===== config.mk =====
export PLATFORM = asap7
export DESIGN_NAME = systolic_tile_seq
export DESIGN_NICKNAME = d
export VERILOG_FILES = /design/src/rtl/systolic_tile_seq.sv
export SDC_FILE = /design/constraint.sdc
export NUM_CORES = 1
export LEC_CHECK = 0
export ABC_AREA = 1
export BUFFER_PORTS_ARGS = -buffer_cell BUFx2_ASAP7_75t_R
export CORE_ASPECT_RATIO = 1.4
export CORE_MARGIN = 2.5
export CORE_UTILIZATION = 55
export CORNER = TC
export CTS_CLUSTER_SIZE = 12
export DETAILED_ROUTE_END_ITERATION = 16
export GPL_ROUTABILITY_DRIVEN = 0
export PLACE_DENSITY_LB_ADDON = 0.15
export SKIP_LAST_GASP = 1
export SYNTH_ARGS = -nofsm -noshare
export SYNTH_HDL_FRONTEND = slang
export SYNTH_SLANG_ARGS = --single-unit

===== constraint.sdc =====
# times in ps, capacitances in fF
create_clock -name clk -period 906 [get_ports clk]
set_input_delay 181.2 -clock clk [delete_from_list [all_inputs] [get_ports clk]]
set_output_delay 181.2 -clock clk [all_outputs]
set_load 5 [all_outputs]

===== src/rtl/systolic_tile_seq.sv =====
// Sequencer for an N x N systolic tile: streams K operand words from the input SRAM,
// waits out the array skew, then writes N result words. Optional SEQ_PERF_CNT_EN adds perf_cycles.
module systolic_tile_seq #(
    parameter int N    = 4,
    parameter int AW   = 10,
    parameter int KW   = 10,
    parameter int ACCW = 16
) (
    input  logic          clk,
    input  logic          rst_b,
    input  logic          start,
    input  logic [KW-1:0] k_len,
    input  logic [AW-1:0] in_base,
    input  logic [AW-1:0] out_base,
    output logic          in_cs,
    output logic [AW-1:0] in_addr,
    output logic          arr_input_en,
    output logic          arr_output_en,
    output logic          out_cs,
    output logic          out_wr,
    output logic [AW-1:0] out_addr,
    output logic          busy,
    output logic          done,
    output logic          err,
`ifdef SEQ_PERF_CNT_EN
    output logic [31:0]   perf_cycles,
`endif
    output logic [1:0]    state_dbg
);

    // One counter serves all three phases, so it must hold both K-1 and 2N-1.
    localparam int CW = (KW > $clog2(2 * N)) ? KW : $clog2(2 * N);
    localparam logic [CW-1:0] DRAIN_LAST = CW'(2 * N - 1);
    localparam logic [CW-1:0] STORE_LAST = CW'(N - 1);

    // Result words are N*ACCW bits wide; the sequencer only needs to know the config is sane.
    if (N < 1 || ACCW < 1) begin : g_bad_cfg
    end

    // Handshake: start is a single-cycle request honoured only in IDLE; the reply is
    // either busy rising the next cycle (accepted) or a one-cycle err pulse (k_len==0).
    typedef enum logic [1:0] {
        IDLE  = 2'd0,
        FEED  = 2'd1,
        DRAIN = 2'd2,
        STORE = 2'd3
    } state_t;

    state_t        state;
    logic [CW-1:0] cnt;
    logic [KW-1:0] k_q;
    logic [KW-1:0] k_m1;
    logic [AW-1:0] out_base_q;
    logic          accept;

    assign k_m1      = k_q - KW'(1);
    assign accept    = (state == IDLE) && start && (k_len != '0);
    assign state_dbg = state;

    always_ff @(posedge clk) begin
        if (!rst_b) begin
            state         <= IDLE;
            cnt           <= '0;
            k_q           <= '0;
            out_base_q    <= '0;
            in_cs         <= 1'b0;
            in_addr       <= '0;
            arr_input_en  <= 1'b0;
            arr_output_en <= 1'b0;
            out_cs        <= 1'b0;
            out_wr        <= 1'b0;
            out_addr      <= '0;
            busy          <= 1'b0;
            done          <= 1'b0;
            err           <= 1'b0;
        end else begin
            err          <= 1'b0;
            // The input SRAM returns data one cycle after its select.
            arr_input_en <= in_cs;
            case (state)
                IDLE: begin
                    if (start) begin
                        if (k_len == '0) begin
                            err <= 1'b1;
                        end else begin
                            state      <= FEED;
                            k_q        <= k_len;
                            out_base_q <= out_base;
                            in_addr    <= in_base;
                            in_cs      <= 1'b1;
                            busy       <= 1'b1;
                            cnt        <= '0;
                        end
                    end
                end
                FEED: begin
                    if (cnt == CW'(k_m1)) begin
                        state <= DRAIN;
                        in_cs <= 1'b0;
                        cnt   <= '0;
                    end else begin
                        cnt     <= cnt + CW'(1);
                        in_addr <= in_addr + AW'(1);
                    end
                end
                DRAIN: begin
                    if (cnt == DRAIN_LAST) begin
                        state         <= STORE;
                        cnt           <= '0;
                        arr_output_en <= 1'b1;
                        out_cs        <= 1'b1;
                        out_wr        <= 1'b1;
                        out_addr      <= out_base_q;
                        done          <= (N == 1);
                    end else begin
                        cnt <= cnt + CW'(1);
                    end
                end
                STORE: begin
                    if (cnt == STORE_LAST) begin
                        state         <= IDLE;
                        cnt           <= '0;
                        arr_output_en <= 1'b0;
                        out_cs        <= 1'b0;
                        out_wr        <= 1'b0;
                        busy          <= 1'b0;
                        done          <= 1'b0;
                    end else begin
                        cnt      <= cnt + CW'(1);
                        out_addr <= out_addr + AW'(1);
                        // done is registered, so raise it one step ahead of the last write.
                        done     <= (CW'(cnt + CW'(1)) == STORE_LAST);
                    end
                end
                default: state <= IDLE;
            endcase
        end
    end

`ifdef SEQ_PERF_CNT_EN
    always_ff @(posedge clk) begin
        if (!rst_b) begin
            perf_cycles <= '0;
        end else if (accept) begin
            perf_cycles <= '0;
        end else if (busy && (perf_cycles != 32'hFFFF_FFFF)) begin
            perf_cycles <= perf_cycles + 32'd1;
        end
    end
`endif

    a_cs_excl: assert property (@(posedge clk) disable iff (!rst_b) !(in_cs && out_cs));
    a_done_wr: assert property (@(posedge clk) disable iff (!rst_b) done |-> out_wr);

endmodule


===== asap7_excerpts/config.mk =====
# Excerpt of asap7/config.mk
# The design's config.mk overrides what is set with ?=.
export DONT_USE_CELLS          = *x1p*_ASAP7* *xp*_ASAP7*
export DONT_USE_CELLS          += SDF* ICG*
export PLACE_DENSITY ?= 0.60
export MIN_ROUTING_LAYER       ?= M2
export MIN_CLK_ROUTING_LAYER   ?= M4
export MAX_ROUTING_LAYER       ?= M7

===== asap7_excerpts/tech.lef =====
# Excerpt of asap7/lef/asap7_tech_1x_201209.lef
LAYER M2
  TYPE ROUTING ;
  DIRECTION HORIZONTAL ;
  WIDTH 0.018 ;
  PITCH 0.045 0.036 ;
END M2
LAYER M3
  TYPE ROUTING ;
  DIRECTION VERTICAL ;
  PITCH 0.036 ;
  WIDTH 0.018 ;
END M3
LAYER M4
  TYPE ROUTING ;
  DIRECTION HORIZONTAL ;
  PITCH 0.048 ;
  WIDTH 0.024 ;
END M4
LAYER M5
  TYPE ROUTING ;
  DIRECTION VERTICAL ;
  PITCH 0.048 ;
  WIDTH 0.024 ;
END M5
LAYER M6
  TYPE ROUTING ;
  DIRECTION HORIZONTAL ;
  PITCH 0.064 ;
  WIDTH 0.032 ;
END M6
LAYER M7
  TYPE ROUTING ;
  DIRECTION VERTICAL ;
  PITCH 0.064 ;
  WIDTH 0.032 ;
  TYPE ROUTING ;
  DIRECTION VERTICAL ;
END M7
# Excerpt of asap7/lef/asap7sc7p5t_28_R_1x_220121a.lef
SITE asap7sc7p5t
  CLASS CORE ;
  SIZE 0.054 BY 0.270 ;
END asap7sc7p5t

===== asap7_excerpts/setRC.tcl =====
# Excerpt of asap7/setRC.tcl
# Resistance in kohm and capacitance in fF, per um of wire. Final timing uses extracted values instead.
set_layer_rc -layer M2 -resistance 4.62311E-02 -capacitance 1.84542E-01
set_layer_rc -layer M3 -resistance 3.63251E-02 -capacitance 1.53955E-01
set_layer_rc -layer M4 -resistance 2.03083E-02 -capacitance 1.89434E-01
set_layer_rc -layer M5 -resistance 1.93005E-02 -capacitance 1.71593E-01
set_layer_rc -layer M6 -resistance 1.18619E-02 -capacitance 1.76146E-01
set_layer_rc -layer M7 -resistance 1.25311E-02 -capacitance 1.47030E-01
set_wire_rc -signal -resistance 3.23151E-02 -capacitance 1.73323E-01
set_wire_rc -clock -resistance 5.13971E-02 -capacitance 1.44549E-01

===== asap7_excerpts/cells.lib =====
/* Excerpt of the cell library that the flow read, with its values unchanged. It holds, for a
   selection of cell families, the type with the most total area after synthesis of the first run.
   It also covers part of the worst setup path after layout of the first run. Some of that path's
   arcs have their delay table, in full. The other tables are samples, cut to their first index
   points. All files have the units and conditions of the first. Everything else is left out. */
/* asap7/lib/NLDM/asap7sc7p5t_AO_RVT_TT_nldm_211120.lib.gz */
library (asap7sc7p5t_AO_RVT_TT_nldm_211120) {
  delay_model : table_lookup;
  capacitive_load_unit (1,ff);
  leakage_power_unit : "1pW";
  time_unit : "1ps";
  voltage_unit : "1V";
  nom_temperature : 25;
  nom_voltage : 0.7;
  operating_conditions (PVT_0P7V_25C) {
    process : 1;
    temperature : 25;
    voltage : 0.7;
  }
  cell (AOI21x1_ASAP7_75t_R) {
    area : 0.11664;
    leakage_power () {
      value : 126.959;
    }
    pin (Y) {
      direction : output;
      function : "(!A1 * !B) + (!A2 * !B)";
    }
    pin (A1) {
      direction : input;
      capacitance : 1.11252;
    }
    pin (A2) {
      direction : input;
      capacitance : 0.963289;
    }
    pin (B) {
      direction : input;
      capacitance : 1.13437;
    }
  }
}
/* asap7/lib/NLDM/asap7sc7p5t_OA_RVT_TT_nldm_211120.lib.gz */
library (asap7sc7p5t_OA_RVT_TT_nldm_211120) {
  cell (OAI21x1_ASAP7_75t_R) {
    area : 0.11664;
    leakage_power () {
      value : 140.085;
    }
    pin (Y) {
      direction : output;
      function : "(!A1 * !A2) + (!B)";
    }
    pin (A1) {
      direction : input;
      capacitance : 1.1124;
    }
    pin (A2) {
      direction : input;
      capacitance : 0.952497;
    }
    pin (B) {
      direction : input;
      capacitance : 1.25069;
    }
  }
}
/* asap7/lib/NLDM/asap7sc7p5t_SEQ_RVT_TT_nldm_220123.lib */
library (asap7sc7p5t_SEQ_RVT_TT_nldm_220123) {
  lu_table_template (delay_template_7x7) {
    variable_1 : input_net_transition;
    variable_2 : total_output_net_capacitance;
  }
  power_lut_template (passive_power_template_7x1) {
    variable_1 : input_transition_time;
  }
  cell (DFFHQNx1_ASAP7_75t_R) {
    area : 0.2916;
    leakage_power () {
      value : 229.737;
    }
    pin (QN) {
      direction : output;
      function : "IQN";
      timing () {
        related_pin : "CLK";
        timing_sense : non_unate;
        timing_type : rising_edge;
        cell_fall (delay_template_7x7) {
          index_1 ("5, 10, 20, 40, 80, 160, 320");
          index_2 ("0.72, 1.44, 2.88, 5.76, 11.52, 23.04, 46.08");
          values ( \
            "45.3965, 50.6291, 58.9449, 71.3712, 92.0028, 130.155, 205.035", \
            "47.1353, 52.3665, 60.6831, 73.1098, 93.7363, 131.906, 206.78", \
            "50.4067, 55.6394, 63.9543, 76.3841, 97.0178, 135.181, 210.049", \
            "56.0443, 61.2689, 69.5821, 82.014, 102.663, 140.816, 215.688", \
            "63.7522, 69.0054, 77.3232, 89.7627, 110.403, 148.556, 223.446", \
            "74.2208, 79.4393, 87.7537, 100.194, 120.85, 159.017, 233.905", \
            "88.24, 93.4425, 101.744, 114.199, 134.848, 173.039, 247.907" \
          );
        }
      }
    }
    pin (CLK) {
      direction : input;
      capacitance : 0.474736;
      internal_power () {
        when : "(!D * !QN)";
        fall_power (passive_power_template_7x1) {
          index_1 ("5, 10, 20");
          values ( \
            "0.573837, 0.570405, 0.564506" \
          );
        }
      }
    }
    pin (D) {
      direction : input;
      capacitance : 0.558822;
    }
    ff (IQN,IQNN) {
      clocked_on : "CLK";
      next_state : "!D";
    }
  }
}
/* asap7/lib/NLDM/asap7sc7p5t_SIMPLE_RVT_TT_nldm_211120.lib.gz */
library (asap7sc7p5t_SIMPLE_RVT_TT_nldm_211120) {
  lu_table_template (delay_template_7x7_x1) {
    variable_1 : input_net_transition;
    variable_2 : total_output_net_capacitance;
  }
  cell (NAND2x1_ASAP7_75t_R) {
    area : 0.08748;
    pin (Y) {
      direction : output;
      function : "(!A) + (!B)";
      timing () {
        related_pin : "A";
        timing_sense : negative_unate;
        timing_type : combinational;
        cell_rise (delay_template_7x7_x1) {
          index_1 ("5, 10, 20, 40, 80, 160, 320");
          index_2 ("0.72, 1.44, 2.88, 5.76, 11.52, 23.04, 46.08");
          values ( \
            "10.3771, 13.3413, 19.1228, 30.5845, 53.379, 98.8811, 189.833", \
            "12.0925, 15.154, 20.9162, 32.3863, 55.2153, 100.62, 191.583", \
            "15.7507, 18.7545, 24.5881, 36.0576, 58.8838, 104.254, 195.214", \
            "21.3315, 25.3203, 32.1452, 43.7216, 66.2966, 111.945, 202.613", \
            "29.1912, 34.8475, 43.9521, 58.3469, 81.6269, 126.7, 217.199", \
            "40.4332, 48.1528, 60.5689, 80.4883, 110.823, 157.212, 247.532", \
            "57.4361, 67.6185, 84.5849, 111.54, 153.242, 214.379, 309.309" \
          );
        }
      }
    }
    pin (A) {
      direction : input;
      capacitance : 0.990183;
    }
    pin (B) {
      direction : input;
      capacitance : 0.990331;
    }
  }
  cell (NOR2x1_ASAP7_75t_R) {
    area : 0.08748;
    pin (Y) {
      direction : output;
      function : "(!A * !B)";
      timing () {
        related_pin : "B";
        timing_sense : negative_unate;
        timing_type : combinational;
        cell_rise (delay_template_7x7_x1) {
          index_1 ("5, 10, 20, 40, 80, 160, 320");
          index_2 ("0.72, 1.44, 2.88, 5.76, 11.52, 23.04, 46.08");
          values ( \
            "8.21993, 11.1629, 16.8677, 28.0452, 50.4656, 95.2178, 184.709", \
            "9.71345, 12.7294, 18.3724, 29.6078, 52.0548, 96.8005, 186.4", \
            "12.2779, 15.8252, 21.623, 32.8967, 55.2697, 99.886, 189.438", \
            "15.6756, 20.4139, 27.8606, 39.4473, 61.8779, 106.531, 195.971", \
            "19.9003, 26.358, 36.3008, 51.8688, 75.5422, 120.47, 208.914", \
            "25.2662, 33.8815, 47.4124, 68.0857, 99.8104, 147.629, 237.408", \
            "31.9081, 43.0836, 61.2083, 89.1961, 132.093, 195.567, 292.277" \
          );
        }
      }
    }
    pin (A) {
      direction : input;
      capacitance : 1.00136;
    }
    pin (B) {
      direction : input;
      capacitance : 1.01718;
    }
  }
}

Cells and area after synthesis of the first run, for the excerpt's cell types:

Cells by type
* DFFHQNx1: count 58, total area 16.913 um^2
* AOI21x1: count 51, total area 5.949 um^2
* OAI21x1: count 37, total area 4.316 um^2
* NAND2x1: count 35, total area 3.062 um^2
* NOR2x1: count 34, total area 2.974 um^2
* types not in the excerpt (29): count 265, total area 25.705 um^2
* all cells: count 480, total area 58.918 um^2

Worst setup path after layout of the first run, arc by arc:

Loads are pin plus wire capacitance. Wire resistance can move a delay away from a plain table lookup.

* path type: register -> register
* launch clock arrival: 61.1 ps

Arc by arc
* DFFHQNx1: timing arc CLK->QN, transitions rise->fall, wire delay to the input 0.0 ps, input transition 20.3 ps, fanout 6, load 5.03 fF, arc delay 72.9 ps, output arrival 134.1 ps
* NOR2x1: timing arc B->Y, transitions fall->rise, wire delay to the input 0.8 ps, input transition 51.2 ps, fanout 11, load 10.34 fF, arc delay 59.8 ps, output arrival 194.6 ps
* INVx1: timing arc A->Y, transitions rise->fall, wire delay to the input 1.4 ps, input transition 101.7 ps, fanout 12, load 11.03 fF, arc delay 71.9 ps, output arrival 267.8 ps
* AOI21x1: timing arc B->Y, transitions fall->rise, wire delay to the input 1.2 ps, input transition 96.5 ps, fanout 4, load 5.40 fF, arc delay 55.5 ps, output arrival 324.5 ps
* INVx1: timing arc A->Y, transitions rise->fall, wire delay to the input 0.5 ps, input transition 71.0 ps, fanout 2, load 1.96 fF, arc delay 25.5 ps, output arrival 350.5 ps
* NAND2x1: timing arc A->Y, transitions fall->rise, wire delay to the input 0.2 ps, input transition 29.9 ps, fanout 11, load 14.88 fF, arc delay 74.2 ps, output arrival 424.9 ps
* NOR2x1: timing arc A->Y, transitions rise->fall, wire delay to the input 0.4 ps, input transition 145.0 ps, fanout 2, load 2.26 fF, arc delay 44.0 ps, output arrival 469.3 ps
* AOI21x1: timing arc A2->Y, transitions fall->rise, wire delay to the input 0.2 ps, input transition 47.2 ps, fanout 1, load 0.61 fF, arc delay 17.9 ps, output arrival 487.4 ps

* arrival: 487.4 ps
* data required time: 953.6 ps
* path slack: 466.2 ps

==> results of run 1 <==
[Yosys cell counts (2+ instances only)]
cell type,number
XNOR2x2,2
AND3x1,9
AO21x1,31
INVx3,2
DFFHQNx1,58
NAND3x1,19
NOR3x1,10
INVx2,5
AOI21x1,51
OAI21x1,37
XOR2x2,19
BUFx3,4
NOR2x2,6
AND4x1,3
NOR2x1,34
AND5x1,2
BUFx6f,3
INVx1,67
OA21x2,34
BUFx2,16
NAND2x1,35
AND2x2,16
NAND3x2,2
OR3x1,2
NAND2x2,4
[metrics by stage]
stage,instance area [um2],setup slack (ps),utilization (%),hold WS [ps],power (mW)
finish,65.45,466.2,63.37,53.33,0.4099
global route,65.45,453.2,63.37,56.66,0.4252
CTS,65.45,469.2,63.37,53.44,0.4124
detailed placement,64.01,449.3,61.97,53.29,0.3624
global placement,63.86,454.1,61.83,51.82,0.3585
floorplan,58.92,502.6,-,49.71,0.3383
[metal layers]
layer	global-route usage, %	share of wire [%]	vias to the layer above
M5	2.424	5.2	0
M6	0	0	0
M4	3.134	9.1	52
M2	11.24	36	2126
M7	0	0	-
M3	12.19	49	159
M1	-	-	1654
[critical path, stage by stage, from the launching register on]
cell and delay (ps):
DFFHQNx1 73, NOR2x1 60, INVx1 72, AOI21x1 56
INVx1 26, NAND2x1 74, NOR2x1 44, AOI21x1 18
[layout make-up]
| class | instances | area [um2] | area share [%] |
|---|---|---|---|
| clock buffers | 13 | 1.298 | 1.983 |
| clock inverters | 2 | 0.1458 | 0.2228 |
| inverters | 75 | 3.470 | 5.302 |
| multi-input cells | 322 | 36.30 | 55.47 |
| flip-flops and latches | 58 | 16.91 | 25.84 |
| well taps | 88 | 2.566 | 3.921 |
| repair buffers | 64 | 4.753 | 7.262 |
[state kept, by name, indices dropped and copies added, names as in the netlist]
signal	cells
out_wr	1
in_cs	1
arr_input_en	1
out_addr	10
state_dbg	2
cnt	10
k_q	10
in_addr	10
done	1
busy	1
err	1
out_base_q	10
[cells by family after synthesis]
family,Yosys count
AO/OA/AOI/OAI,156
AND/OR/NAND/NOR,144
buffers and inverters,100
flip-flops,58
XOR/XNOR,22
[power groups by stage]
stage / Clock (mW) / Combinational, mW / Sequential, mW
after floorplan: 0 / 0.212 / 0.126
after global placement: 0 / 0.229 / 0.129
after detailed placement: 0 / 0.233 / 0.129
after CTS: 0.0528 / 0.233 / 0.126
after global routing: 0.0556 / 0.242 / 0.127
final: 0.0523 / 0.232 / 0.126
[worst max-delay path by stage]
| stage | start | to | slack [ps] |
|---|---|---|---|
| 2_1_floorplan | k_len[4] | k_q[0] | 503 |
| 6_report | state_dbg[1] | state_dbg[0] | 466 |
| 5_1_grt | state_dbg[1] | state_dbg[0] | 453 |
| 4_1_cts | state_dbg[1] | state_dbg[0] | 469 |
| 3_3_place_gp | k_len[9] | out_base_q[3] | 454 |
| 3_5_place_dp | k_len[9] | out_base_q[1] | 449 |
==> out/qor.yml, run 1 <==
grt:
  track_usage_pct: 5.970
  overflow: 0
  grt_pass1_vias: 3884
  grt_first_pass_wirelength_um: 1877
  grt_max_degree: 43
detailed_routing:
  viasPerCell: 6.416
  wl_per_cell_um: 1.862
  wirelength_um: 1158
  wl_m2_um: 421
  drc: 0
  drtPass1Iterations: 3
  drt_iter0_drc: 69
  vias: 3991
  wl_m4_um: 105
  wl_m3_um: 571
  ant_nets: 0
yosys:
  synth_simple_gate_area_share_pct: 26.95
  synth_area_um2: 58.92
  synth_warnings: 1
  synth-seq-area-share_pct: 28.71
  synth_xor_area_share_pct: 6.013
  synth_adder_area_share_pct: 0
  ys_top_cells_by_area: "DFFHQNx1 29%, AOI21x1 10%, OAI21x1 7.3%"
  ys_ff_latch: 58
  synth_compound_area_share_pct: 28.66
  synthFlopType: "DFFHQNx1"
  synth_top_area_share_pct: 28.71
  async_flop_share_pct: 0
  synth_comb_area_leader: "compound AO/OA/AOI/OAI gates"
  syn-num-nets: 513
  syn_inst: 480
  syn_area_per_cell_um2: 0.1227
  synth_cell_type_count: 34
  yosys.area.top_type: "DFFHQNx1"
job:
  drv_cap: 0
worst_hold_path:
  hold_start: "busy"
  hp-class: "reg -> reg"
  min_to: "busy"
  min_path_cells: 1
placement:
  hpwl_um: 907.7
  port_buffers: 62
  post-place-cells: 607
cells_and_area:
  area_delta_synth_final_pct: 11.09
  drive_gt1_share_pct: 32.40
  num_antenna_cells: 0
  final_cell_mix: "66 x INVx1, 64 x BUFx2, 58 x DFFHQNx1"
  layout_commonest_cell: "INVx1"
  final_cells: 622
  fin_nets: 563
  fillers: 613
floorplan:
  pin_count: 63
  dieArea_um2: 237.1
  die_x_um: 13.75
  die_y_um: 17.25
  initial_core_util_pct: 57.04
  std_cell_rows: 44
  core_um2: 103.3
sta:
  period_share_pct: 48.55
  rsz0062_at_grt: "no"
  finalMaxSlewViolations: 0
  fin_crit_ps: 439.8
  fin_skew_ps: 3.976
  timing.slew.headroom_pct: 17.06
  hold_viol: 0
  final.setup.tns_ps: 0
  setup_violations: 0
  tightest_slew_ps: 265.4
  max_freq_mhz: 2274
clocking:
  cts_buffers: 9
  cts_max_level: 3
  path_clk_slew_ps: 20
  clk_latency_ps: 62
  cts_tree: "done"
  cts.repair.resized: 0
  holdBufCountCts: 0
  cts_root_buf: "BUFx4"
  cts_setup_buffers: 0
  cts_sinks: 58
  cts_max_path_buffers: 2
status:
  status: "complete, no violations"
critical_path:
  worstReg2RegStart: "state_dbg[1]"
  worstPathArrival_ps: 487
  cp.required_ps: 954
  r2r_end: "state_dbg[0]"
  ff2ff_setup_slack_ps: 466
  reg2reg_depth: 7
  cp_max_fo: 12
  endpoint_kind: "register"
  start_kind: "register"
  crit_type: "reg -> reg"
power:
  p_sw_mw: 0.1914
  swShare_pct: 46.68
  power_density_nw_per_um2: 6263
  power.leakage_nw: 54.87
  combPwrFrac_pct: 56.5
  power_frac_seq_pct: 30.7
  p_clk_share_pct: 12.8
  intPower_mw: 0.2185
  ir_worst_vdd_uv: 1860
Note: power is estimated with default switching activity, not from simulation.
==> run 2: changes to the inputs <==
Settings changed: ABC_AREA 1 to 0, CORE_UTILIZATION 55 to 52.
Clock period 906 ps to 370 ps, I/O delays scaled along.
==> run 2 against run 1 <==
Worst setup slack lost 440 ps. Synthesized cell count fell by 16%. Clock-buffer cell count is the same. First-iteration DRC count up 51%. Non-clock buffer count increased by 14. Global-route usage shrank 0.11 points. Worst hold slack lost 10 ps. Total power up 8.2%. Register-to-register slack worse by 440 ps. Clock power grew 140%.
==> out/qor.yml, run 2 <==
yosys:
  synth_top_area_share_pct: 34.03  # +5.3 points
  yosys.area.top_type: "DFFHQNx1"
  synth-seq-area-share_pct: 34.03  # +5.3 points
  ys_top_cells_by_area: "DFFHQNx1 34%, NAND2x1 6.0%, OA211x2 5.9%"
  synth_area_um2: 49.70  # -16%
  ys_ff_latch: 58  # unchanged
  synthFlopType: "DFFHQNx1"
  synth_most_common_cell: "DFFHQNx1"
  synth_cell_type_count: 35  # +2.9%
  synthTopCellsByCount: "58 x DFFHQNx1, 41 x INVx1, 34 x NAND2x1, 27 x AO21x1, 27 x BUFx2"
  syn_area_per_cell_um2: 0.1233  # +0.48%
  synth_warnings: 1  # unchanged
  async_flop_share_pct: 0  # unchanged
  syn_inst: 403  # -16%
  syn-num-nets: 436  # -15%
floorplan:
  die_y_um: 16.57  # -3.9%
  core_um2: 93.08  # -9.9%
  pin_count: 63  # unchanged
  die_x_um: 13.26  # -3.5%
  initial_core_util_pct: 53.40  # -3.6 points
  std_cell_rows: 42  # -4.5%
  dieArea_um2: 219.7  # -7.3%
worst_hold_path:
  hp-class: "in -> reg"
placement:
  post-place-cells: 534  # -12%
  port_buffers: 62  # unchanged
  hpwl_um: 830.1  # -8.5%
grt:
  busiest_layer: "M3"
  m3_usage_pct: 11.59  # -0.60 points
  grt_max_degree: 31  # -28%
  grt_pass1_vias: 3620  # -6.8%
  overflow: 0  # unchanged
  grt_first_pass_wirelength_um: 1709  # -9.0%
  track_usage_pct: 5.865  # -0.11 points
  use_m4_pct: 2.745  # -0.39 points
  use_m2_pct: 11.28  # +0.036 points
detailed_routing:
  drtPass1Iterations: 4  # +1
  vias: 3790  # -5.0%
  wirelength_um: 1069  # -7.7%
  viasPerCell: 6.903  # +7.6%
  ant_nets: 0  # unchanged
  drt_iter0_drc: 104  # +51%
  drc: 0  # unchanged
  wl_per_cell_um: 1.947  # +4.6%
sta:
  rsz0062_at_grt: "no"
  period_share_pct: 92.38  # +44 points
  finalMaxSlewViolations: 0  # unchanged
  final.setup.tns_ps: 0  # unchanged
  hold_viol: 0  # unchanged
  fin_crit_ps: 341.8  # -98.04 ps
  timing.slew.headroom_pct: 61.72  # +45 points
  setup_violations: 0  # unchanged
  max_freq_mhz: 2926  # +29%
  fin_skew_ps: 3.662  # -0.3136 ps
  tightest_slew_ps: 122.5  # -142.9 ps
power:
  ir_worst_vdd_uv: 2604  # +40%
  power_density_nw_per_um2: 7763  # +24%
  power.leakage_nw: 50.99  # -7.1%
critical_path:
  worstPathArrival_ps: 398  # -90 ps
  crit_type: "reg -> reg"
  cp_max_fo: 12  # unchanged
  start_kind: "register"
  endpoint_kind: "register"
  cp.required_ps: 426  # -528 ps
  cp_slowest_cell: "DFFHQNx1"
  cpMostUsedCell: "OR3x1"
  ff2ff_setup_slack_ps: 28  # -438 ps
  crit_chain: "OR3x1 > OR5x1 > AND2x2 > AO21x1 > OR3x1 > OA211x2"
  max_stage_delay_ps: 84  # +10 ps
clocking:
  cts_max_level: 3  # unchanged
  cts_tree: "done"
  clk_latency_ps: 61  # about the same
  cts_max_path_buffers: 2  # unchanged
  cts.repair.resized: 0  # unchanged
  cts_buffers: 9  # unchanged
  cts_sinks: 58  # unchanged
  cts_setup_buffers: 0  # unchanged
  holdBufCountCts: 0  # unchanged
  cts_root_buf: "BUFx4"
  path_clk_slew_ps: 20  # about the same
cells_and_area:
  area_delta_synth_final_pct: 14.90
  final_cells: 549  # -12%
  post-route-util_pct: 61.36  # -2.0 points
  drive_gt1_share_pct: 38.49  # +6.1 points
  final_cell_mix: "64 x BUFx2, 58 x DFFHQNx1, 41 x INVx1"
  num_antenna_cells: 0  # unchanged
  layout_commonest_cell: "BUFx2"
  fillers: 528  # -14%
  fin_nets: 494  # -12%
job:
  drv_cap: 0  # unchanged
status:
  status: "complete, no violations"
run 2: cell count changes in the layout (fill, tap and decap cells not counted), sizes merged, moves of 14 or more:
cell	change
AOI21	-39
OR2	+14
OA21	-14
AO32	+17
NAND3	-20
OAI21	-29
NOR2	-23
OA211	+25
INV	-33
OR3	+16
BUF	+14
run 2: cells by family after synthesis:
family | after synthesis | synth area share (%)
AOI/OAI and AO/OA | 128 | 28.69
xor gates and xnor gates | 14 | 4.547
buffers and inverters | 73 | 8.683
DFF | 58 | 34.03
and+or+nand+nor | 130 | 24.05
run 2: where the power goes:
| group | internal [mW] | switching [mW] | leakage (nW) | total [mW] |
|---|---|---|---|---|
| combinational | 0.0501 | 0.0534 | 36.4 | 0.103 |
| sequential | 0.201 | 0.0116 | 12.9 | 0.213 |
| clock | 0.0607 | 0.0663 | 1.64 | 0.127 |
| total | 0.312 | 0.131 | 51.0 | 0.443 |
run 2: worst paths after layout:
| check | from | end | depth (start not counted) |
|---|---|---|---|
| worst min register to register | out_wr | out_wr | 1 |
| worst max-delay path | cnt[2] | out_addr[9] | 6 |
| worst min-delay path | out_base[4] | out_base_q[4] | 2 |
| worst max register to register | cnt[2] | out_addr[9] | 6 |
run 2: cell type report:
class / instances / area, um2 / share of cell area [%]
repair buffers: 78 / 5.978 / 10.47
flip-flops and latches: 58 / 16.91 / 29.61
clock buffers: 13 / 1.298 / 2.272
inverters: 42 / 1.852 / 3.242
well taps: 84 / 2.449 / 4.289
clock inverters: 2 / 0.1458 / 0.2553
multi-input cells: 272 / 28.47 / 49.86
run 2: routing by layer:
metal  up-vias  routed length, um
M1        1538                  -
M4          61                109
M3         195                515
M2        1992                382
M7           -                  0
M5           4                 61
M6           0                  0
run 2: stage by stage:
step	instance area [um2]	hold slack (ps)	power, mW	setup WS, ps
global route	57.11	38.58	0.4568	20.75
floorplan	49.70	51.17	0.3044	45.73
detailed placement	55.67	54.01	0.3236	27.31
global placement	55.67	54.87	0.3226	31.03
CTS	57.11	41.30	0.4452	28.23
finish	57.11	43.35	0.4434	28.20
run 2: critical path, delay by kind of cell (launching register included):
kind / cells / cell delay (ps)
compound gates: 2 / 68
simple gates: 4 / 182
flops: 1 / 84
==> run 3: changes to the inputs <==
Settings changed: PLACE_DENSITY from default to 0.9, PLACE_DENSITY_LB_ADDON 0.15 to default.
==> run 3 against run 2 <==
Fmax shrank 0.58%. Flip-flop and latch count did not move. Combinational power about the same. Critical path type unchanged.
==> out/qor.yml, run 3 (synthesis gave the netlist of run 2 again) <==
status:
  status: "complete, no violations"
detailed_routing:
  drt_iter0_drc: 157  # +51%
  wl_m4_um: 151  # +39%
  drc: 0  # unchanged
  wl_m3_um: 527  # +2.3%
  wirelength_um: 1095  # +2.4%
  wl_m2_um: 365  # -4.5%
  vias: 3967  # +4.7%
  drtPass1Iterations: 4  # unchanged
  viasPerCell: 7.200  # +4.3%
  ant_nets: 0  # unchanged
  wl_per_cell_um: 1.987  # +2.1%
critical_path:
  r2r_end: "cnt[5]"
  cp.required_ps: 427  # about the same
  endpoint_kind: "register"
  worstPathArrival_ps: 401  # +3 ps
  cp_max_fo: 11  # -1
  crit_type: "reg -> reg"
  ff2ff_setup_slack_ps: 26  # -2 ps
  start_kind: "register"
  worstReg2RegStart: "k_q[3]"
  reg2reg_depth: 8  # +2
sta:
  timing.slew.headroom_pct: 60.10  # -1.6 points
  setup_violations: 0  # unchanged
  fin_skew_ps: 3.256  # -0.4067 ps
  period_share_pct: 92.92  # +0.54 points
  rsz0062_at_grt: "no"
  max_freq_mhz: 2909  # -0.58%
  layout_setup_ws_ps: 26.19  # -2.003 ps
  tightest_slew_ps: 127.7  # +5.189 ps
  fin_crit_ps: 343.8  # +2.003 ps
  final.setup.tns_ps: 0  # unchanged
  hold_viol: 0  # unchanged
  finalMaxSlewViolations: 0  # unchanged
clocking:
  holdBufCountCts: 0  # unchanged
  cts_tree: "done"
  cts_setup_buffers: 0  # unchanged
  cts_max_level: 3  # unchanged
  cts_max_path_buffers: 2  # unchanged
  cts_root_buf: "BUFx4"
  cts.repair.resized: 0  # unchanged
  cts_buffers: 9  # unchanged
  clk_latency_ps: 60  # about the same
  cts_sinks: 58  # unchanged
  path_clk_slew_ps: 20  # about the same
power:
  power_density_nw_per_um2: 8007  # +3.1%
  combPwrFrac_pct: 22.6  # -0.7 points
  p_clk_share_pct: 31.2  # +2.5 points
  swShare_pct: 28.63  # -0.97 points
  power_mw: 0.4604  # +3.8%
  p_sw_mw: 0.1318  # +0.44%
  ir_worst_vdd_uv: 2668  # +2.4%
  intPower_mw: 0.3286  # +5.3%
  power.leakage_nw: 51.84  # +1.7%
  power_frac_seq_pct: 46.2  # -1.8 points
floorplan:
  initial_core_util_pct: 53.40  # unchanged
  die_x_um: 13.26  # unchanged
  pin_count: 63  # unchanged
  core_um2: 93.08  # unchanged
  std_cell_rows: 42  # unchanged
  dieArea_um2: 219.7  # unchanged
  die_y_um: 16.57  # unchanged
worst_hold_path:
  hold_start: "out_base[0]"
  min_to: "out_base_q[0]"
  hp-class: "in -> reg"
  min_path_cells: 2  # unchanged
cells_and_area:
  final_cells: 551  # +0.36%
  final_cell_mix: "64 x BUFx2, 58 x DFFHQNx1, 41 x INVx1"
  fin_nets: 496  # +0.40%
  num_antenna_cells: 0  # unchanged
  area_delta_synth_final_pct: 15.69
  drive_gt1_share_pct: 38.76  # +0.26 points
  layout_commonest_cell: "BUFx2"
grt:
  grt_pass1_vias: 3662  # +1.2%
  grt_first_pass_wirelength_um: 1747  # +2.2%
  grt_max_degree: 46  # +48%
  overflow: 0  # unchanged
  track_usage_pct: 5.944  # +0.080 points
placement:
  post-place-cells: 536  # +0.37%
  hpwl_um: 845  # +1.8%
  pre_cts_ws_ps: 26.71  # -0.6015 ps
  port_buffers: 62  # unchanged
job:
  drv_cap: 0  # unchanged
[run 3: changes by cell type in the layout (fill, tap and decap cells not counted)]
| cell | delta |
|---|---|
| BUFx10 | +2 |
| BUFx3 | +2 |
| BUFx4f | -1 |
| INVx3 | -1 |
[run 3: worst max-delay path, stage by stage, from the launching register on]
cell      delay (ps)
DFFHQNx1          65
AND4x2            48
AND4x1            38
XNOR2x1           24
AND4x1            40
AO21x2            42
BUFx3             38
AOI22x1           16
OA21x2            26
[run 3: metal layers]
metal  GRT usage, %  vias to the layer above
M3            11.59                      283
M4            3.440                       43
M2            11.65                     2096
M5            2.365                        2
M7                0                        -
M1                -                     1543
M6                0                        0
[run 3: power by group through the flow]
stage	clock (mW)	combinational, mW	sequential, mW
finish	0.144	0.104	0.213
global route	0.150	0.109	0.213
CTS	0.144	0.104	0.212
detailed placement	0	0.104	0.220
global placement	0	0.102	0.219
floorplan	0	0.0873	0.217
[run 3: how the worst max path moves through the flow]
stage / from / end / slack, ps / cells after the start
5_1_grt: cnt[1] / cnt[9] / 16 / 8
2_1_floorplan: k_q[2] / in_addr[3] / 46 / 9
3_5_place_dp: k_len[6] / in_addr[3] / 27 / 7
4_1_cts: k_q[3] / cnt[5] / 27 / 8
6_report: k_q[3] / cnt[5] / 26 / 8
3_3_place_gp: k_len[6] / in_addr[9] / 31 / 7
[run 3: stage by stage]
step / util, % / instance area, um2 / hold WS, ps
final: 61.78 / 57.50 / 44.01
after global routing: 61.78 / 57.50 / 39.86
after CTS: 61.78 / 57.50 / 42.59
after detailed placement: 59.99 / 55.84 / 53.51
after global placement: 59.99 / 55.84 / 53.60
after floorplan: - / 49.70 / 51.17
[run 3: final cells by class]
cell class              count  area [um2]
inverters                  42       1.852
clock inverters             1     0.07290
repair buffers             80       6.153
well taps                  84       2.449
fillers                   449       35.58
flip-flops and latches     58       16.91
multi-input cells         272       28.47
clock buffers              14       1.589
